The PDK used here is IHP SG13G2 with a modified .lib file: the timing, capacitance and power values were changed, while the .lef, .gds and wire RC files are unchanged. All results below are for the modified .lib, and differ from what the original PDK gives.

--- src/rtl/fifo_stream_out.sv ---
// fifo_stream_out: drains a synchronous FIFO through a 3-entry buffer into a packet stream.
// Define FIFO_STREAM_OUT_CHECKSUM_EN to append a checksum beat after every packet.
module fifo_stream_out #(
    parameter int Data_width = 16,
    parameter int PKT_LEN    = 4
) (
    input  logic                  clk,
    input  logic                  reset,
    input  logic                  fifo_empty,
    input  logic [Data_width-1:0] fifo_data,
    output logic                  fifo_read_en,
    output logic [Data_width-1:0] m_data,
    output logic                  m_valid,
    input  logic                  m_ready,
    output logic                  m_last
);

    localparam logic [7:0] LAST_BEAT = 8'(PKT_LEN - 1);

`ifdef FIFO_STREAM_OUT_CHECKSUM_EN
    typedef enum logic {STREAM, CKSUM} state_t;
`else
    typedef enum logic {STREAM} state_t;
`endif

    state_t                state_q;
    state_t                state_d;
    logic [Data_width-1:0] mem_q [3];
    logic [1:0]            wr_ptr_q;
    logic [1:0]            rd_ptr_q;
    logic [1:0]            count_q;
    logic                  inflight_q;
    logic                  armed_q;
    logic [7:0]            beat_q;
    logic                  beat_fire;
    logic [2:0]            occupancy;

`ifdef FIFO_STREAM_OUT_CHECKSUM_EN
    logic [Data_width-1:0] sum_q;
`endif

    function automatic logic [1:0] ptr_next(input logic [1:0] p);
        return (p == 2'd2) ? 2'd0 : p + 2'd1;
    endfunction

    // In-flight pop reserves a slot so the buffer can never overflow.
    assign occupancy    = {1'b0, count_q} + {2'b00, inflight_q};
    assign fifo_read_en = armed_q && !fifo_empty && (occupancy < 3'd3);

    always_comb begin
        state_d   = state_q;
        m_valid   = 1'b0;
        m_last    = 1'b0;
        m_data    = mem_q[rd_ptr_q];
        beat_fire = 1'b0;
        unique case (state_q)
            STREAM: begin
                m_valid   = (count_q != 2'd0);
                beat_fire = m_valid && m_ready;
`ifdef FIFO_STREAM_OUT_CHECKSUM_EN
                if (beat_fire && (beat_q == LAST_BEAT)) begin
                    state_d = CKSUM;
                end
`else
                m_last = m_valid && (beat_q == LAST_BEAT);
`endif
            end
`ifdef FIFO_STREAM_OUT_CHECKSUM_EN
            CKSUM: begin
                m_valid = 1'b1;
                m_last  = 1'b1;
                m_data  = sum_q;
                if (m_ready) begin
                    state_d = STREAM;
                end
            end
`endif
            default: begin
                state_d = STREAM;
            end
        endcase
    end

    always_ff @(posedge clk or posedge reset) begin
        if (reset) begin
            state_q    <= STREAM;
            armed_q    <= 1'b0;
            inflight_q <= 1'b0;
            count_q    <= 2'd0;
            wr_ptr_q   <= 2'd0;
            rd_ptr_q   <= 2'd0;
            beat_q     <= 8'd0;
            for (int i = 0; i < 3; i++) begin
                mem_q[i] <= '0;
            end
        end else begin
            state_q    <= state_d;
            armed_q    <= 1'b1;
            inflight_q <= fifo_read_en;
            count_q    <= count_q + {1'b0, inflight_q} - {1'b0, beat_fire};
            if (inflight_q) begin
                mem_q[wr_ptr_q] <= fifo_data;
                wr_ptr_q        <= ptr_next(wr_ptr_q);
            end
            if (beat_fire) begin
                rd_ptr_q <= ptr_next(rd_ptr_q);
                beat_q   <= (beat_q == LAST_BEAT) ? 8'd0 : beat_q + 8'd1;
            end
        end
    end

`ifdef FIFO_STREAM_OUT_CHECKSUM_EN
    always_ff @(posedge clk or posedge reset) begin
        if (reset) begin
            sum_q <= '0;
        end else if (beat_fire) begin
            sum_q <= sum_q + m_data;
        end else if ((state_q == CKSUM) && m_ready) begin
            sum_q <= '0;
        end
    end
`endif

endmodule

--- config.mk ---
export PLATFORM = ihp-sg13g2
export DESIGN_NAME = fifo_stream_out
export DESIGN_NICKNAME = d
export VERILOG_FILES = /design/src/rtl/fifo_stream_out.sv
export SDC_FILE = /design/constraint.sdc
export NUM_CORES = 1
export LEC_CHECK = 0
export BUFFER_PORTS_ARGS = -buffer_cell sg13g2_buf_2
export CORE_MARGIN = 18
export CORE_UTILIZATION = 55
export DETAILED_ROUTE_END_ITERATION = 10
export LIB_FILES = /design/modified/sg13g2_stdcell_typ_1p20V_25C.lib
export PLACE_DENSITY_LB_ADDON = 0.1
export SETUP_SLACK_MARGIN = 0.5
export SLEW_MARGIN = 20
export SYNTH_ARGS = -nofsm -noshare
export SYNTH_HDL_FRONTEND = slang
export SYNTH_SLANG_ARGS = --single-unit
--- constraint.sdc ---
create_clock -name clk -period 4.75 [get_ports clk]
set_input_delay 0.2375 -clock clk [delete_from_list [all_inputs] [get_ports clk]]
set_output_delay 0.2375 -clock clk [all_outputs]
set_load 0.03 [all_outputs]
--- ihp-sg13g2_excerpts/config.mk ---
# Excerpt of ihp-sg13g2/config.mk
# A value set with ?= is a default, which the design's own settings replace.
export DONT_USE_CELLS += \
sg13g2_lgcp_1 \
sg13g2_sighold \
sg13g2_slgcp_1 \
sg13g2_dfrbp_2
export CORE_MARGIN ?= 17.5
export PLACE_DENSITY ?= 0.65
export MIN_ROUTING_LAYER    ?= Metal2
export MAX_ROUTING_LAYER    ?= Metal5
--- ihp-sg13g2_excerpts/tech.lef ---
# Excerpt of ihp-sg13g2/lef/sg13g2_tech.lef
LAYER Metal1
  TYPE ROUTING ;
  DIRECTION HORIZONTAL ;
  PITCH 0.42 ;
  WIDTH 0.16 ;
END Metal1
LAYER Metal2
  TYPE ROUTING ;
  DIRECTION VERTICAL ;
  PITCH 0.48 ;
  WIDTH 0.20 ;
END Metal2
LAYER Metal3
  TYPE ROUTING ;
  DIRECTION HORIZONTAL ;
  PITCH 0.42 ;
  WIDTH 0.20 ;
END Metal3
LAYER Metal4
  TYPE ROUTING ;
  DIRECTION VERTICAL ;
  PITCH 0.48 ;
  WIDTH 0.20 ;
END Metal4
LAYER Metal5
  TYPE ROUTING ;
  DIRECTION HORIZONTAL ;
  PITCH 0.42 ;
  WIDTH 0.20 ;
END Metal5
# Excerpt of ihp-sg13g2/lef/sg13g2_stdcell.lef
SITE CoreSite
  CLASS CORE ;
  SIZE 0.48 BY 3.78 ;
END CoreSite
--- ihp-sg13g2_excerpts/setRC.tcl ---
# Excerpt of ihp-sg13g2/setRC.tcl
# Resistance in kohm and capacitance in pF, per um of wire. Final timing uses extracted values instead.
set_layer_rc -layer Metal2 -resistance 2.53519E-03 -capacitance 1.69121E-04
set_layer_rc -layer Metal3 -resistance 1.54329E-03 -capacitance 1.82832E-04
set_layer_rc -layer Metal4 -resistance 6.31424E-04 -capacitance 1.66454E-04
set_layer_rc -layer Metal5 -resistance 6.84051E-04 -capacitance 8.57431E-05
set_wire_rc -signal -resistance 2.07259E-03 -capacitance 1.73072E-04
set_wire_rc -clock -resistance 2.48603E-03 -capacitance 1.44812E-04
--- ihp-sg13g2_excerpts/modified/cells.lib ---
/* modified .lib: these are not the original PDK's values */
/* An excerpt, not the whole library; the values are the modified ones that the flow read. Cells:
   for some kinds of gate, the type with the most total area after synthesis of the first run. It
   also covers part of the worst setup path after layout of the first run. Delay tables are given
   for some arcs of that path, cut to the rows and columns near its slews and loads. Further tables
   are examples, with their first few index points only. Other cells, attributes and tables are
   omitted. */
/* /design/modified/sg13g2_stdcell_typ_1p20V_25C.lib (modified) */
library (sg13g2_stdcell_typ_1p20V_25C) {
  delay_model : table_lookup;
  capacitive_load_unit (1,pf);
  leakage_power_unit : "1pW";
  time_unit : "1ns";
  voltage_unit : "1V";
  nom_voltage : 1.2;
  power_lut_template (POWER_7x7ds1) {
    variable_1 : input_transition_time;
    variable_2 : total_output_net_capacitance;
  }
  lu_table_template (TIMING_DELAY_7x7ds1) {
    variable_1 : input_net_transition;
    variable_2 : total_output_net_capacitance;
  }
  power_lut_template (passive_POWER_7x1ds1) {
    variable_1 : input_transition_time;
  }
  cell (sg13g2_a21oi_1) {
    area : 9.072;
    cell_leakage_power : 48.0803;
    pin (Y) {
      direction : "output";
      function : "!((A1*A2)+B1)";
      max_capacitance : 0.3;
      timing () {
        related_pin : "A2";
        timing_sense : negative_unate;
        timing_type : combinational;
        cell_fall (TIMING_DELAY_7x7ds1) {
          index_1 ("0.0966, 0.174, 0.3294");
          index_2 ("0.001, 0.0234");
          values ( \
            "0.0667232, 0.161536", \
            "0.0841394, 0.191289", \
            "0.108363, 0.240356" \
          );
        }
      }
    }
    pin (A1) {
      direction : "input";
      capacitance : 0.00430991;
    }
    pin (A2) {
      direction : "input";
      capacitance : 0.00436077;
    }
    pin (B1) {
      direction : "input";
      capacitance : 0.00411595;
    }
  }
  cell (sg13g2_and2_1) {
    area : 9.072;
    cell_leakage_power : 67.4289;
    pin (X) {
      direction : "output";
      function : "(A*B)";
      max_capacitance : 0.3;
      timing () {
        related_pin : "A";
        timing_sense : positive_unate;
        timing_type : combinational;
        cell_rise (TIMING_DELAY_7x7ds1) {
          index_1 ("0.0186, 0.0966, 0.174");
          index_2 ("0.001, 0.0234, 0.039");
          values ( \
            "0.0716013, 0.145889, 0.193088", \
            "0.106366, 0.181705, 0.228822", \
            "0.12918, 0.205411, 0.252772" \
          );
        }
      }
    }
    pin (A) {
      direction : "input";
      capacitance : 0.00269511;
    }
    pin (B) {
      direction : "input";
      capacitance : 0.00268829;
    }
  }
  cell (sg13g2_buf_1) {
    area : 7.2576;
    pin (X) {
      direction : "output";
      function : "A";
      max_capacitance : 0.3;
      timing () {
        related_pin : "A";
        timing_sense : positive_unate;
        timing_type : combinational;
        cell_rise (TIMING_DELAY_7x7ds1) {
          index_1 ("0.0186, 0.0966, 0.174, 0.3294");
          index_2 ("0.0234, 0.039, 0.0648");
          values ( \
            "0.156828, 0.216092, 0.313914", \
            "0.20295, 0.26231, 0.359978", \
            "0.232259, 0.291506, 0.389339", \
            "0.275677, 0.334813, 0.432204" \
          );
        }
      }
    }
    pin (A) {
      direction : "input";
      capacitance : 0.00228602;
    }
  }
  cell (sg13g2_buf_2) {
    area : 9.072;
    pin (X) {
      direction : "output";
      function : "A";
      max_capacitance : 0.6;
      timing () {
        related_pin : "A";
        timing_sense : positive_unate;
        timing_type : combinational;
        cell_rise (TIMING_DELAY_7x7ds1) {
          index_1 ("0.0186, 0.0966");
          index_2 ("0.001, 0.0468");
          values ( \
            "0.0762529, 0.171635", \
            "0.127171, 0.224023" \
          );
        }
      }
    }
    pin (A) {
      direction : "input";
      capacitance : 0.00264545;
    }
  }
  cell (sg13g2_buf_8) {
    area : 23.5872;
    cell_leakage_power : 422.541;
    pin (X) {
      direction : "output";
      function : "A";
      max_capacitance : 2.4;
    }
    pin (A) {
      direction : "input";
      capacitance : 0.00865144;
    }
  }
  cell (sg13g2_dfrbpq_1) {
    area : 48.9888;
    cell_leakage_power : 316.52;
    pin (Q) {
      direction : "output";
      function : "IQ";
      max_capacitance : 0.3;
      timing () {
        related_pin : "CLK";
        timing_sense : non_unate;
        timing_type : rising_edge;
        cell_rise (TIMING_DELAY_7x7ds1) {
          index_1 ("0.0186, 0.0966");
          index_2 ("0.001, 0.0234");
          values ( \
            "0.148496, 0.210478", \
            "0.184189, 0.246717" \
          );
        }
      }
    }
    pin (CLK) {
      direction : "input";
      capacitance : 0.00337901;
      internal_power () {
        rise_power (passive_POWER_7x1ds1) {
          index_1 ("0.0186, 0.0966, 0.174");
          values ( \
            "0.00718042, 0.00692933, 0.00694648" \
          );
        }
      }
    }
    pin (D) {
      direction : "input";
      capacitance : 0.00173194;
    }
    pin (RESET_B) {
      direction : "input";
      capacitance : 0.00620573;
    }
    ff (IQ,IQN) {
      clear : "RESET_B'";
      clocked_on : "CLK";
      next_state : "D";
    }
  }
  cell (sg13g2_inv_1) {
    area : 5.4432;
    cell_leakage_power : 24.5712;
    pin (Y) {
      direction : "output";
      function : "!(A)";
      max_capacitance : 0.3;
      timing () {
        related_pin : "A";
        timing_sense : negative_unate;
        timing_type : combinational;
        cell_rise (TIMING_DELAY_7x7ds1) {
          index_1 ("0.0186, 0.0966, 0.174");
          index_2 ("0.001, 0.0234, 0.039");
          values ( \
            "0.0207703, 0.0857459, 0.129418", \
            "0.0402317, 0.128653, 0.174065", \
            "0.0499539, 0.16264, 0.213349" \
          );
        }
      }
    }
    pin (A) {
      direction : "input";
      capacitance : 0.00378503;
    }
  }
  cell (sg13g2_mux2_1) {
    area : 18.144;
    cell_leakage_power : 115.779;
    pin (X) {
      direction : "output";
      function : "(!S*A0)+(S*A1)";
      max_capacitance : 0.3;
      timing () {
        related_pin : "A0";
        timing_sense : positive_unate;
        timing_type : combinational;
        cell_rise (TIMING_DELAY_7x7ds1) {
          index_1 ("0.0186, 0.0966, 0.174");
          index_2 ("0.001, 0.0234");
          values ( \
            "0.087094, 0.164946", \
            "0.126244, 0.204463", \
            "0.152886, 0.232089" \
          );
        }
      }
      internal_power () {
        related_pin : "S";
        rise_power (POWER_7x7ds1) {
          index_1 ("0.0186, 0.0966");
          index_2 ("0.001, 0.0234, 0.039");
          values ( \
            "0.0056276, 0.00586357, 0.00588062", \
            "0.00557097, 0.00579497, 0.00583118" \
          );
        }
      }
    }
    pin (A0) {
      direction : "input";
      capacitance : 0.00325324;
    }
    pin (A1) {
      direction : "input";
      capacitance : 0.00337499;
    }
    pin (S) {
      direction : "input";
      capacitance : 0.00590886;
    }
  }
  cell (sg13g2_nand2_1) {
    area : 7.2576;
    cell_leakage_power : 32.4982;
    pin (Y) {
      direction : "output";
      function : "!(A*B)";
      max_capacitance : 0.3;
      timing () {
        related_pin : "A";
        timing_sense : negative_unate;
        timing_type : combinational;
        cell_rise (TIMING_DELAY_7x7ds1) {
          index_1 ("0.0186, 0.0966");
          index_2 ("0.001, 0.0234");
          values ( \
            "0.0159026, 0.0608022", \
            "0.0305939, 0.0906591" \
          );
        }
      }
    }
    pin (A) {
      direction : "input";
      capacitance : 0.00291479;
    }
    pin (B) {
      direction : "input";
      capacitance : 0.0030079;
    }
  }
  cell (sg13g2_nor2b_1) {
    area : 9.072;
    cell_leakage_power : 78.1548;
    pin (Y) {
      direction : "output";
      function : "!(A+!B_N)";
      max_capacitance : 0.3;
      timing () {
        related_pin : "A";
        timing_sense : negative_unate;
        timing_type : combinational;
        cell_rise (TIMING_DELAY_7x7ds1) {
          index_1 ("0.0186, 0.0966, 0.174");
          index_2 ("0.001, 0.0234, 0.039");
          values ( \
            "0.0296705, 0.141194, 0.216935", \
            "0.0489334, 0.170822, 0.24666", \
            "0.0593177, 0.198914, 0.275948" \
          );
        }
      }
    }
    pin (A) {
      direction : "input";
      capacitance : 0.00418058;
    }
    pin (B_N) {
      direction : "input";
      capacitance : 0.00324028;
    }
  }
  cell (sg13g2_o21ai_1) {
    area : 9.072;
    cell_leakage_power : 68.3856;
    pin (Y) {
      direction : "output";
      function : "!((A1+A2)*B1)";
      max_capacitance : 0.3;
      timing () {
        related_pin : "A2";
        timing_sense : negative_unate;
        timing_type : combinational;
        cell_rise (TIMING_DELAY_7x7ds1) {
          index_1 ("0.0186, 0.0966");
          index_2 ("0.001, 0.0234");
          values ( \
            "0.0567293, 0.209873", \
            "0.0852605, 0.244432" \
          );
        }
      }
      internal_power () {
        related_pin : "B1";
        rise_power (POWER_7x7ds1) {
          index_1 ("0.0186, 0.0966");
          index_2 ("0.001, 0.0234");
          values ( \
            "0.0009839, 0.00128227", \
            "0.000894797, 0.00114514" \
          );
        }
      }
    }
    pin (A1) {
      direction : "input";
      capacitance : 0.00374242;
    }
    pin (A2) {
      direction : "input";
      capacitance : 0.00370807;
    }
    pin (B1) {
      direction : "input";
      capacitance : 0.00356269;
    }
  }
  cell (sg13g2_or3_1) {
    area : 12.7008;
    cell_leakage_power : 80.4692;
    pin (X) {
      direction : "output";
      function : "(A+B+C)";
      max_capacitance : 0.3;
      timing () {
        related_pin : "A";
        timing_sense : positive_unate;
        timing_type : combinational;
        cell_rise (TIMING_DELAY_7x7ds1) {
          index_1 ("0.0186, 0.0966");
          index_2 ("0.001, 0.0234");
          values ( \
            "0.0832778, 0.170534", \
            "0.13602, 0.223785" \
          );
        }
      }
    }
    pin (A) {
      direction : "input";
      capacitance : 0.00321685;
    }
    pin (B) {
      direction : "input";
      capacitance : 0.00313426;
    }
    pin (C) {
      direction : "input";
      capacitance : 0.00297982;
    }
  }
  cell (sg13g2_tiehi) {
    area : 7.2576;
    cell_leakage_power : 38.9043;
    pin (L_HI) {
      direction : "output";
      function : "1";
    }
  }
  cell (sg13g2_xor2_1) {
    area : 14.5152;
    cell_leakage_power : 64.686;
    pin (X) {
      direction : "output";
      function : "(A^B)";
      max_capacitance : 0.3;
      timing () {
        related_pin : "A";
        timing_sense : non_unate;
        timing_type : combinational;
        cell_rise (TIMING_DELAY_7x7ds1) {
          index_1 ("0.0186, 0.0966, 0.174");
          index_2 ("0.001, 0.0234");
          values ( \
            "0.0505045, 0.163974", \
            "0.0751121, 0.19244", \
            "0.090171, 0.216402" \
          );
        }
      }
    }
    pin (A) {
      direction : "input";
      capacitance : 0.00873281;
    }
    pin (B) {
      direction : "input";
      capacitance : 0.00780613;
    }
  }
}
The following results are with the modified .lib, not the original.
## Word level (Yosys, flattened, before mapping)

Cells that the tools add are included.

- Bits in read-only memories: 0
- Memories: 0
- Logic and storage cells: 40
- RAM bits: 0
- Bits in registers: 64
- Latch bits: 0
- Output and inout port bits: 19
- Bits of input ports: 20

- Reduce and logical (&&, ||, !) cells: 7
- $add $sub $neg: 6
- Multiply operators: 0
- Shift operators: 0
- Div/mod/pow operators: 0
- Magnitude comparators: 4
- Muxes and demuxes: 9
- Equal/unequal tests: 3
- Bitwise logic cells: 2

Operators by type and width:

| kind | number |
|---|---|
| 48-bit bitwise mux | 1 |
| 16-bit two-way mux | 3 |
| 16-bit binary-select mux with 2-bit select | 1 |
| 16-bit demux with 2-bit select | 1 |
| 8-bit by 1-bit adder with 8-bit output (second input constant) | 1 |
| 8-bit by 2-bit == test with 1-bit output (second input constant) | 1 |
| 8-bit two-way mux | 1 |
| 3-bit >= comparator (second input constant) | 2 |
| 2-bit NOT with 3-bit output | 2 |
| 1-bit logical AND | 5 |
| 2-bit by 1-bit adder with 2-bit output (second input constant) | 2 |
| 2-bit == test (second input constant) | 2 |
| 2-bit two-way mux | 2 |
| 2-bit by 1-bit adder with 3-bit output | 1 |
| 3-bit by 1-bit less-than comparator with 1-bit output (second input constant) | 1 |
| 3-bit by 2-bit less-than comparator with 1-bit output (second input constant) | 1 |
| 2-bit by 1-bit adder with 2-bit output | 1 |
| 2-bit nonzero test | 1 |
| 2-bit by 1-bit subtractor with 2-bit output | 1 |
| 1-bit logical NOT | 1 |

## Depth between registers and ports, before layout

Gate-level depths: netlist of the first run.

- Word-level depth: 6
- Mapped depth: 6
- Depth with buffers taken out: 3

## Worst setup path after synthesis of the first run

No wires, ideal clock.

- Kind: register to output
- From: register rd_ptr_q[0]
- To: output port m_data[10]
- Arrival time: 841 ps
- Cell stages (with the launch flop): 5
- Data required time: 4513 ps
- Setup slack: 3672 ps
- Buffers on the path: 2
- Cells stage by stage: dfrbpq_1 -> buf_4 -> buf_2 -> a21oi_1 -> o21ai_1

- Word-level cells in the longest chain between the ends: 4

Ends and longest elaborated chain:

| what | RTL line | text |
|---|---|---|
| start, declared | 30 | `logic [1:0] rd_ptr_q;` |
| start signal, assigned | 106 | `rd_ptr_q <= ptr_next(rd_ptr_q);` |
| 2-bit NOT with 3-bit output (implied by the code) | 54 | `m_data = mem_q[rd_ptr_q];` |
| 16-bit binary-select mux with 2-bit select | 54 |  |
| 16-bit two-way mux (implied by the code) (2 in series) | 54 |  |
| end, declared | 12 | `output logic [Data_width-1:0] m_data,` |

Every way passes these cells. The select of a mux whose other input is x is not followed.

## Worst setup path in the final report of the first run

- From: register rd_ptr_q[0]
- To: output port m_data[6]

The elaborated chain is that of the path after synthesis.

## Use of the excerpt's cells after synthesis of the first run

Instances and area:

| library cell | number | area (µm²) |
|---|---|---|
| dfrbpq_1 | 64 | 3135.3 |
| mux2_1 | 41 | 743.9 |
| o21ai_1 | 22 | 199.6 |
| nor2b_1 | 19 | 172.4 |
| a21oi_1 | 18 | 163.3 |
| nand2_1 | 21 | 152.4 |
| buf_8 | 4 | 94.3 |
| xor2_1 | 5 | 72.6 |
| buf_2 | 6 | 54.4 |
| inv_1 | 6 | 32.7 |
| and2_1 | 2 | 18.1 |
| or3_1 | 1 | 12.7 |
| buf_1 | 1 | 7.3 |
| tiehi | 1 | 7.3 |
| other types (13) | 36 | 537.1 |
| all cells | 247 | 5403.3 |

## Cell delays on the worst setup path of the routed design of the first run

With extracted wires. A load is pins plus wire; the timer also models wire resistance, so a delay can differ from the table's value at that load.

- Kind: register to output
- Launch clock arrival: 0.4707 ns

Arc by arc:

| library cell | pins | edges | input wire delay (ns) | slew at the input (ns) | fanout | load (pF) | arc delay (ns) |
|---|---|---|---|---|---|---|---|
| dfrbpq_1 | CLK -> Q | rise -> rise | 0.0000 | 0.0464 | 4 | 0.0171 | 0.2058 |
| buf_1 | A -> X | rise -> rise | 0.0002 | 0.0735 | 6 | 0.0292 | 0.2115 |
| buf_1 | A -> X | rise -> rise | 0.0002 | 0.1701 | 7 | 0.0341 | 0.2710 |
| buf_1 | A -> X | rise -> rise | 0.0006 | 0.1971 | 8 | 0.0452 | 0.3209 |
| a21oi_1 | A2 -> Y | rise -> fall | 0.0008 | 0.2575 | 1 | 0.0040 | 0.1133 |
| o21ai_1 | A2 -> Y | fall -> rise | 0.0000 | 0.0658 | 1 | 0.0048 | 0.1003 |
| buf_2 | A -> X | rise -> rise | 0.0000 | 0.0923 | 1 | 0.0341 | 0.1938 |

- Arrival time: 1.8898 ns
- Data required time: 4.5125 ns
- Setup slack: 2.6227 ns

The following results are with the modified .lib, not the original.
==> reports/metrics.cfg, run 1 <==
[sta]
grt_setup_unrepaired = false
worstMarginPinSlew_ps = 428
fin_crit_sh_pct = 44.8
finalWorstPathRequiredPeriod_ps = 2130
fin_worst_skew_ps = 3.82
drv_fanout = 1
slew_viol_final = 0
slew_headroom_pct = 82.9
report.final.setup_viol = 0
hold_violations = 0
fmax_mhz = 470
setup_tns_ps = 0

[setup_path]
critPathKind = reg2out
critPathTopFamily = buffers and inverters
worst_setup_path_start_kind = register
crit_arrival_ps = 1890
critical_path.endpoint_type = output port
source_of_the_worst_register_to_register_timing_path = wr_ptr_q[1]$_DFFE_PP0P_
cp.buffers_inverters = 4
crit_path_end = m_data[6]
crit_path_max_fanout = 8
ff2ff_setup_slack_ps = 3360
crit_path_cell_trace = buf_1, buf_1, buf_1, a21oi_1, o21ai_1, buf_2
crit_path_max_incr_delay_ps = 320
worstPathRequired_ps = 4510
cp.depth = 6
timing.rr.end = mem_q[28]$_DFFE_PP0P_
worstRegToRegCells = 5
worstSetupStartpoint = rd_ptr_q[0]$_DFFE_PP0P_
slowest_stage = sg13g2_buf_1
critical-path-top-cell-by-count = sg13g2_buf_1

[routing]
route.detailed.vias_per_inst = 5.94
detailroute.via_count = 1967
drc = 0
routed_wirelength_um = 8260
antenna_violating_nets_left = 0
first_iteration_detailed_routing_drc_count = 91
metal4WireLength_um = 40
topRoutingLayerUsed = Metal4
metal3_layer_wire_length_in_the_routed_design_um = 3850
drt_first_pass_iters = 4
wire_per_inst_um = 25.0
metal2_length_um = 4370

[power]
leakagePower_nw = 146
power_density_mw_per_mm2 = 273
ir_worst_vdd_uv = 2050

[clock_tree]
clock_latency_late_sink_ps = 470
cts-buffers-inserted = 17
ctsLongestPathBuffers = 2
cts_tree = done
clkSinkCount = 64
cts.repair_timing.setup_buffer_count = 0
clkTransAtPathRegs_ps = 50
cts_max_level = 4
clk_root_buffer_cell = sg13g2_buf_4
cts_resized = 0
cts.hold.buffers_added = 5

[grt]
grt_pass1_vias = 2154
grtUsageTotal_pct = 6.76
grt-ovfl-total = 0
grt_pass1_wl_um = 13300
grt_start_max_net_pins = 17
grt_antenna_before_repair = 0

[synthesis]
synth_seq_area_share_pct = 58.0
synth_most_common_cell = sg13g2_dfrbpq_1
synthDominantAreaCellType = sg13g2_dfrbpq_1
syn_nets = 267
synth-main-ff-cell = sg13g2_dfrbpq_1
post_synth.cell_area_avg_um2 = 21.9
synth.top_cells.by_area = sg13g2_dfrbpq_1 (58%), sg13g2_mux2_1 (14%), sg13g2_o21ai_1 (3.7%)
synth.cell_area_mm2 = 0.00540
postSynthCellCount = 247
netlist-cell-type-count = 27
synthDominantCellAreaShare_pct = 58.0
yosysWarnings = 1
synth_top_cells_by_count = sg13g2_dfrbpq_1 (64), sg13g2_mux2_1 (41), sg13g2_o21ai_1 (22)
postSynthRegisterBits = 64

[die]
ioPinCount = 39
coreArea_mm2 = 0.00930
initial_core_util_pct = 58.1
num_tap_cells = 0
floorplan.die_area_mm2 = 0.0183
fp.dieW_um = 135
total_number_of_placement_rows = 25
die_y_um = 135

[hold_path]
min-delay-path-class = in2reg

[placed_design]
finalWeightedCongestion = 0.477
dp.final_hpwl_um = 5910
buffer_ports.inserted = 38

[layout]
post-route-util_pct = 68.1
layout_cell_share_with_drive_strength_beyond_1_pct = 19.3
layout.nets = 353
area_delta_synth_final_pct = 17.1
n_fill_cell = 444
antennaDiodeCount = 0

[flow_run]
max-cap-violations = 0

[outcome]
status = finished, violations left
failed_checks = max-fanout violations

power by group:
part	switching, mW	total, mW	internal (mW)
registers	0.107	0.800	0.693
clock network	0.157	0.347	0.191
logic	0.363	0.582	0.219
metal layers:
layer / GRT usage (%) / vias up
Metal4: 0 / 0
Metal5: 0 / -
Metal2: 16.2 / 889
Metal3: 11.4 / 12
Metal1: - / 1066
flip-flops by register name (all words and copies together), names as in the netlist:
| signal | cells |
|---|---|
| count_q | 2 |
| inflight_q | 1 |
| beat_q | 8 |
| mem_q | 48 |
| armed_q | 1 |
| rd_ptr_q | 2 |
| wr_ptr_q | 2 |
metrics by stage:
stage          cell area [µm²]  hold slack [ps]  power [mW]  cells  setup slack (ps)
2_1_floorplan             5400              251        1.23    247              2960
3_3_place_gp              5680              260        1.38    298              3130
3_5_place_dp              5680              263        1.39    298              3110
4_1_cts                   6150             1.10        1.74    320              2620
5_1_grt                   6330            0.729        1.84    331              2460
6_report                  6330             19.9        1.73    331              2620
cell families after synthesis:
family | synth area share (%)
DFF | 58.0
and+or+nand+nor | 10.4
muxes | 16.4
AOI/OAI and AO/OA | 6.95
buffers and inverters | 5.71
xor gates and xnor gates | 2.42
other | 0.134
layout make-up:
type,count,area (µm²),area share (%)
clock buffers,17,392,6.19
inverters,6,32.7,0.516
multi-input cells,161,1950,30.8
flip-flops and latches,64,3140,49.5
tie cells,1,7.26,0.115
repair buffers,82,809,12.8
cell usage in the layout, fill, tap and decap left out:
| cell type | count |
|---|---|
| sg13g2_dfrbpq_1 | 64 |
| sg13g2_mux2_1 | 41 |
| sg13g2_buf_2 | 38 |
| sg13g2_buf_1 | 28 |
| sg13g2_o21ai_1 | 22 |
| sg13g2_nand2_1 | 21 |
| sg13g2_nor2b_1 | 19 |
| sg13g2_a21oi_1 | 18 |
| sg13g2_buf_8 | 16 |
| sg13g2_dlygate4sd3_1 | 16 |
| sg13g2_mux2_2 | 7 |
| sg13g2_inv_1 | 6 |
| sg13g2_nor3_1 | 6 |
| sg13g2_xor2_1 | 5 |
| sg13g2_xnor2_1 | 4 |
| sg13g2_nand2b_1 | 4 |
| sg13g2_nor4_1 | 3 |
| sg13g2_nor2b_2 | 2 |
| sg13g2_nand3b_1 | 2 |
| sg13g2_and2_1 | 2 |
| sg13g2_nor2_1 | 1 |
| sg13g2_or3_1 | 1 |
| sg13g2_and4_1 | 1 |
| sg13g2_nand4_1 | 1 |
| sg13g2_a21o_1 | 1 |
| sg13g2_tiehi | 1 |
| sg13g2_buf_4 | 1 |
worst min path at each step:
stage	from	endpoint	slack, ps	cells after the start
global route	fifo_data[4]	mem_q[20]$_DFFE_PP0P_	0.7	2
CTS	fifo_data[6]	mem_q[22]$_DFFE_PP0P_	1	2
global placement	beat_q[1]$_DFFE_PP0P_	beat_q[1]$_DFFE_PP0P_	260	1
finish	fifo_data[8]	mem_q[24]$_DFFE_PP0P_	20	2
floorplan	beat_q[7]$_DFFE_PP0P_	beat_q[7]$_DFFE_PP0P_	250	1
detailed placement	beat_q[7]$_DFFE_PP0P_	beat_q[7]$_DFFE_PP0P_	260	1
(Power assumes the default switching activity.)
==> run 2, diff against run 1 <==
--- a/config.mk
+++ b/config.mk
@@ -7,7 +7,7 @@
 export LEC_CHECK = 0
 export BUFFER_PORTS_ARGS = -buffer_cell sg13g2_buf_2
 export CORE_MARGIN = 18
-export CORE_UTILIZATION = 55
+export CORE_UTILIZATION = 52
 export DETAILED_ROUTE_END_ITERATION = 10
 export LIB_FILES = /design/modified/sg13g2_stdcell_typ_1p20V_25C.lib
 export PLACE_DENSITY_LB_ADDON = 0.1
==> constraint.sdc (replaced) <==
create_clock -name clk -period 1.8 [get_ports clk]
set_input_delay 0.09 -clock clk [delete_from_list [all_inputs] [get_ports clk]]
set_output_delay 0.09 -clock clk [all_outputs]
set_load 0.03 [all_outputs]
The following results are with the modified .lib, not the original.
==> run 2 against run 1 <==
Setup slack worse by 2200 ps. Final cell count up 8.2%. Clock-buffer cell count unchanged. Hold slack better by 270 ps. Die area up 4.2%. The flow still finishes with violations (max-fanout violations). Critical endpoint is now m_data[13]. Sequential power rose to 2.7 times the previous value. Total power rose to 2.8 times the previous value. Global-route usage down 0.29 points. Combinational power rose to 3.0 times the previous value. First-iteration DRC count down 4.4%.
==> reports/metrics.cfg, run 2 (synthesis results as in run 1) <==
[outcome]
status = finished, violations left
failed_checks = max-fanout violations

[sta]
whs_ps = 287
slew_headroom_pct = 84.0
slew_viol_final = 0
grt_setup_unrepaired = true
hold_violations = 0
drv_fanout = 1
fmax_mhz = 702
worstMarginPinSlew_ps = 400
setup_tns_ps = 0
report.final.setup_viol = 0
fin_worst_skew_ps = 2.37
fin_crit_sh_pct = 79.2
finalWorstPathRequiredPeriod_ps = 1420

[routing]
antenna_violating_nets_left = 0
drc = 0
routed_wirelength_um = 8680
wire_per_inst_um = 24.2
route.detailed.vias_per_inst = 5.66
detailroute.via_count = 2028
drt_first_pass_iters = 4
first_iteration_detailed_routing_drc_count = 87

[layout]
max_flop_register = mem_q
largest_registers = mem_q: 48 flops, beat_q: 8 flops
layout.cells.most_common_list = sg13g2_dfrbpq_1 (56), sg13g2_buf_2 (42), sg13g2_mux2_1 (41), sg13g2_buf_1 (37), sg13g2_buf_8 (26)
largest_reg_flops = 48
area_delta_synth_final_pct = 26.7
final_common_cell = sg13g2_dfrbpq_1
post-route-util_pct = 68.8
antennaDiodeCount = 0
layout.nets = 380
layout_cell_share_with_drive_strength_beyond_1_pct = 29.3
n_fill_cell = 447
layoutNonFillerInstCount = 358

[hold_path]
min-delay-path-class = reg2reg

[setup_path]
critPathTopFamily = buffers and inverters
critPathKind = reg2out
cp.depth = 6
worstSetupStartpoint = rd_ptr_q[0]$_DFFE_PP0P_
slowest_stage = sg13g2_dfrbpq_2
timing.rr.end = rd_ptr_q[0]$_DFFE_PP0P_
crit_path_end = m_data[13]
worstRegToRegCells = 5
crit_arrival_ps = 1330
critical_path.endpoint_type = output port
source_of_the_worst_register_to_register_timing_path = count_q[0]$_DFF_PP0_
ff2ff_setup_slack_ps = 580
cp.buffers_inverters = 3
crit_path_max_fanout = 6
crit_path_max_incr_delay_ps = 210
worst_setup_path_start_kind = register
crit_path_cell_trace = buf_8, buf_1, nor2b_1, a21oi_1, o21ai_1, buf_2
worstPathRequired_ps = 1710

[power]
power_density_mw_per_mm2 = 704
leakagePower_nw = 160
ir_worst_vdd_uv = 5690
design_power_total_mw = 4.82

[clock_tree]
clk_root_buffer_cell = sg13g2_buf_4
ctsLongestPathBuffers = 2
clkSinkCount = 64
cts_tree = done
clkTransAtPathRegs_ps = 50
cts_max_level = 4
clock_latency_late_sink_ps = 470
cts-buffers-inserted = 17

[die]
initial_core_util_pct = 54.3
floorplan.die_area_mm2 = 0.0190
total_number_of_placement_rows = 26
fp.dieW_um = 138
die_y_um = 138
ioPinCount = 39
num_tap_cells = 0
coreArea_mm2 = 0.00995

[placed_design]
buffer_ports.inserted = 38
finalWeightedCongestion = 0.472
dp.final_hpwl_um = 6140
placedCellCount = 300

[flow_run]
max-cap-violations = 0

[grt]
grt-ovfl-total = 0
grt_start_max_net_pins = 17
grtUsageTotal_pct = 6.47
grt_pass1_wl_um = 13600
grt_pass1_vias = 2172
grt_antenna_before_repair = 0

## run 2: cell types whose count changed in the layout (fill, tap and decap cells not counted), moves of 4 or more
| cell | before | now |
|---|---|---|
| sg13g2_nand2_2 | 0 | 12 |
| sg13g2_buf_2 | 38 | 42 |
| sg13g2_buf_1 | 28 | 37 |
| sg13g2_dfrbpq_1 | 64 | 56 |
| sg13g2_nand2_1 | 21 | 9 |
| sg13g2_dfrbpq_2 | 0 | 8 |
| sg13g2_buf_8 | 16 | 26 |
## run 2: routing by layer
metal,GRT usage (%),vias up,wire length (µm)
Metal5,0,-,2
Metal4,0.122,2,162
Metal3,10.3,28,3650
Metal2,16.2,872,4860
Metal1,-,1126,-
## run 2: report_power, final
part | switching [mW] | internal (mW)
Sequential | 0.316 | 1.84
Combinational | 1.01 | 0.751
Clock | 0.402 | 0.503
## run 2: area by class of cell
| cell class | instances | area (µm²) | area share [%] |
|---|---|---|---|
| clock buffer | 17 | 392 | 5.73 |
| inverter | 6 | 34.5 | 0.504 |
| multi-input combinational | 161 | 2020 | 29.5 |
| sequential | 64 | 3150 | 46.0 |
| tie | 1 | 7.26 | 0.106 |
| timing repair buffer | 109 | 1240 | 18.1 |
## run 2: through the flow
step	setup WS, ps	cell area [µm²]
2_1_floorplan	809	5410
3_3_place_gp	572	5700
3_5_place_dp	530	5700
4_1_cts	373	6550
5_1_grt	261	6840
6_report	375	6840
## run 2: how the worst min path moves through the flow
stage,from,endpoint,slack [ps],depth (start not counted)
detailed placement,beat_q[7]$_DFFE_PP0P_,beat_q[7]$_DFFE_PP0P_,260,1
global placement,beat_q[7]$_DFFE_PP0P_,beat_q[7]$_DFFE_PP0P_,260,1
finish,beat_q[7]$_DFFE_PP0P_,beat_q[7]$_DFFE_PP0P_,290,1
global route,beat_q[7]$_DFFE_PP0P_,beat_q[7]$_DFFE_PP0P_,300,1
CTS,beat_q[7]$_DFFE_PP0P_,beat_q[7]$_DFFE_PP0P_,290,1
floorplan,m_ready,beat_q[1]$_DFFE_PP0P_,200,2
## run 2: repair_timing
action / CTS / global route
setup buffers: 4 / 18
setup endpoints to repair: 18 / 18
cloned: 0 / 0
hold buffers: 19 / 0
gates resized for setup: 27 / 28
pin swaps: 0 / 14
hold endpoints to repair: 56 / 0
==> run 3, diff against run 2 <==
--- a/config.mk
+++ b/config.mk
@@ -5,6 +5,7 @@
 export SDC_FILE = /design/constraint.sdc
 export NUM_CORES = 1
 export LEC_CHECK = 0
+export ABC_AREA = 1
 export BUFFER_PORTS_ARGS = -buffer_cell sg13g2_buf_2
 export CORE_MARGIN = 18
 export CORE_UTILIZATION = 52
==> constraint.sdc (replaced) <==
create_clock -name clk -period 1.3 [get_ports clk]
set_input_delay 0.065 -clock clk [delete_from_list [all_inputs] [get_ports clk]]
set_output_delay 0.065 -clock clk [all_outputs]
set_load 0.03 [all_outputs]
The following results are with the modified .lib, not the original.
==> run 3 against run 2 <==
The run ends with negative hold slack, max-fanout violations unresolved. Non-clock buffer count increased by 29. Combinational power up 100%. Register-to-register slack got worse by 540 ps. First-iteration DRC count grew 57%. Critical endpoint unchanged.
==> reports/metrics.cfg, run 3 <==
[outcome]
status = finished, violations left
failed_checks = negative hold slack, max-fanout violations

[clock_tree]
cts_tree = done
clkTransAtPathRegs_ps = 50
ctsLongestPathBuffers = 2
cts_max_level = 4
clock_latency_late_sink_ps = 480
cts-buffers-inserted = 17
clk_root_buffer_cell = sg13g2_buf_4
clkSinkCount = 64

[synthesis]
postSynthRegisterBits = 64
synth_simple_gate_area_share_pct = 22.1
synthMuxAreaShare_pct = 0.323
synth_seq_area_share_pct = 55.8
synth-xor-area-share_pct = 1.55
synth_top_cells_by_count = sg13g2_nand2_1 (113), sg13g2_dfrbpq_1 (64), sg13g2_o21ai_1 (52)
combinational_family_with_the_most_area_after_synthesis = simple AND/OR/NAND/NOR gates
netlist-cell-type-count = 18
synth_compound_area_share_pct = 8.56
post_synth.cell_area_avg_um2 = 17.1
postSynthCellCount = 328
yosysWarnings = 1
synthDominantCellAreaShare_pct = 55.8
syn_nets = 348
synth.cell_area_mm2 = 0.00562
synth-main-ff-cell = sg13g2_dfrbpq_1
synth.top_cells.by_area = sg13g2_dfrbpq_1 (56%), sg13g2_nand2_1 (15%), sg13g2_o21ai_1 (8.4%)
synthDominantAreaCellType = sg13g2_dfrbpq_1
synth_most_common_cell = sg13g2_nand2_1

[sta]
hold_violations = 1
fin_worst_skew_ps = 6.16
slew_viol_final = 0
worstMarginPinSlew_ps = 372
final_critical_path_setup_slack_ps = 24.5
slew_headroom_pct = 85.2
finalWorstPathRequiredPeriod_ps = 1280
fmax_mhz = 784
grt_setup_unrepaired = true
whs_ps = -217
drv_fanout = 1
report.final.setup_viol = 0
fin_crit_sh_pct = 98.1

[hold_path]
min-delay-path-class = in2reg

[layout]
layout_cell_share_with_drive_strength_beyond_1_pct = 33.8
final_common_cell = sg13g2_nand2_1
max_flop_register = mem_q
layout.cells.most_common_list = sg13g2_nand2_1 (89), sg13g2_buf_8 (60), sg13g2_o21ai_1 (52), sg13g2_dfrbpq_1 (51), sg13g2_buf_1 (32)
area_delta_synth_final_pct = 44.4
post-route-util_pct = 76.7
antennaDiodeCount = 0
largest_reg_flops = 48
layout.nets = 489
largest_registers = mem_q: 48 flops, beat_q: 8 flops

[flow_run]
max-cap-violations = 0

[die]
total_number_of_placement_rows = 27
coreArea_mm2 = 0.0106
floorplan.die_area_mm2 = 0.0196
num_tap_cells = 0
initial_core_util_pct = 53.1
ioPinCount = 39
die_y_um = 140
fp.dieW_um = 140

[grt]
grt_pass1_wl_um = 17100
grt_pass1_vias = 2704
grtUsageTotal_pct = 7.84
grt-ovfl-total = 0
grt_start_max_net_pins = 17
grt_antenna_before_repair = 0

[setup_path]
critPathKind = reg2out
worst_setup_path_start_kind = register
worstPathRequired_ps = 1240
critical_path.endpoint_type = output port
crit_path_max_fanout = 8
crit_arrival_ps = 1210

[power]
ir_worst_vdd_uv = 11500
power_density_mw_per_mm2 = 958
leakagePower_nw = 153

[routing]
drt_first_pass_iters = 5
first_iteration_detailed_routing_drc_count = 137
wire_per_inst_um = 24.9
antenna_violating_nets_left = 0
detailroute.via_count = 2677
route.detailed.vias_per_inst = 5.73
routed_wirelength_um = 11600
drc = 0

[placed_design]
buffer_ports.inserted = 38
finalWeightedCongestion = 0.475
dp.final_hpwl_um = 6670
worst_setup_slack_after_placement_ps = 274

run 3: area by class of cell:
class	count	area, µm²
Sequential cell	64	3160
Fill cell	405	2470
Tie cell	1	7.26
Inverter	29	191
Timing Repair Buffer	138	2420
Multi-Input combinational cell	218	1950
Clock buffer	17	392
run 3: worst max-delay path, cell delays in order, from the launching register on:
cell and delay (ps):
sg13g2_dfrbpq_2 220, sg13g2_nor2_2 140, sg13g2_buf_8 180, sg13g2_nand2_2 30, sg13g2_nand3_1 50, sg13g2_buf_8 120
run 3: logic make-up (layout without fill, tap and decap cells):
group / after synthesis / in the layout
and+or+nand+nor: 158 / 158
DFF: 64 / 64
AOI/OAI and AO/OA: 53 / 53
buffers and inverters: 45 / 184
xor gates and xnor gates: 6 / 6
other: 1 / 1
muxes: 1 / 1
run 3: worst paths after layout:
| check | slack (ps) | from | cells after the start | endpoint |
|---|---|---|---|---|
| max in group asynchronous | 580 | reset | 4 | mem_q[47]$_DFFE_PP0P_ |
| min | -220 | fifo_empty | 3 | inflight_q$_DFF_PP0_ |
| min in group asynchronous | 70 | reset | 3 | mem_q[0]$_DFFE_PP0P_ |
| min reg2reg | 270 | armed_q$_DFF_PP0_ | 2 | inflight_q$_DFF_PP0_ |
| max reg2reg | 40 | beat_q[0]$_DFFE_PP0P_ | 11 | beat_q[2]$_DFFE_PP0P_ |
| max | 20 | rd_ptr_q[0]$_DFFE_PP0P_ | 5 | m_data[13] |
run 3: power breakdown:
group          total, mW  switching, mW  internal (mW)
combinational       3.52           1.84           1.68
clock               1.30          0.600          0.697
sequential          2.96          0.390           2.57
total               7.77           2.83           4.94
run 3: repair_timing:
action / in CTS / in global routing
setup buffers: 39 / 7
endpoints found under the setup margin: 68 / 106
endpoints found under the hold margin: 66 / 2
gates resized for setup: 126 / 50
hold buffers: 18 / 2
cloned: 0 / 0
pin swaps: 23 / 17
run 3: per-layer routing:
metal | share of wire (%) | wire length, µm | track usage (%)
Metal2 | 57 | 6580 | 20.4
Metal3 | 41 | 4760 | 12.0
Metal4 | 2.5 | 290 | 0
Metal5 | 0.017 | 2 | 0
run 3: stage by stage:
| stage | cell area [µm²] | instances | TNS, ps | total power [mW] |
|---|---|---|---|---|
| global placement | 5790 | 384 | 0 | 4.97 |
| finish | 8110 | 467 | 0 | 7.77 |
| floorplan | 5620 | 328 | 0 | 4.46 |
| detailed placement | 5790 | 384 | 0 | 5.01 |
| CTS | 7690 | 458 | 0 | 7.40 |
| global route | 8110 | 467 | -908 | 8.23 |
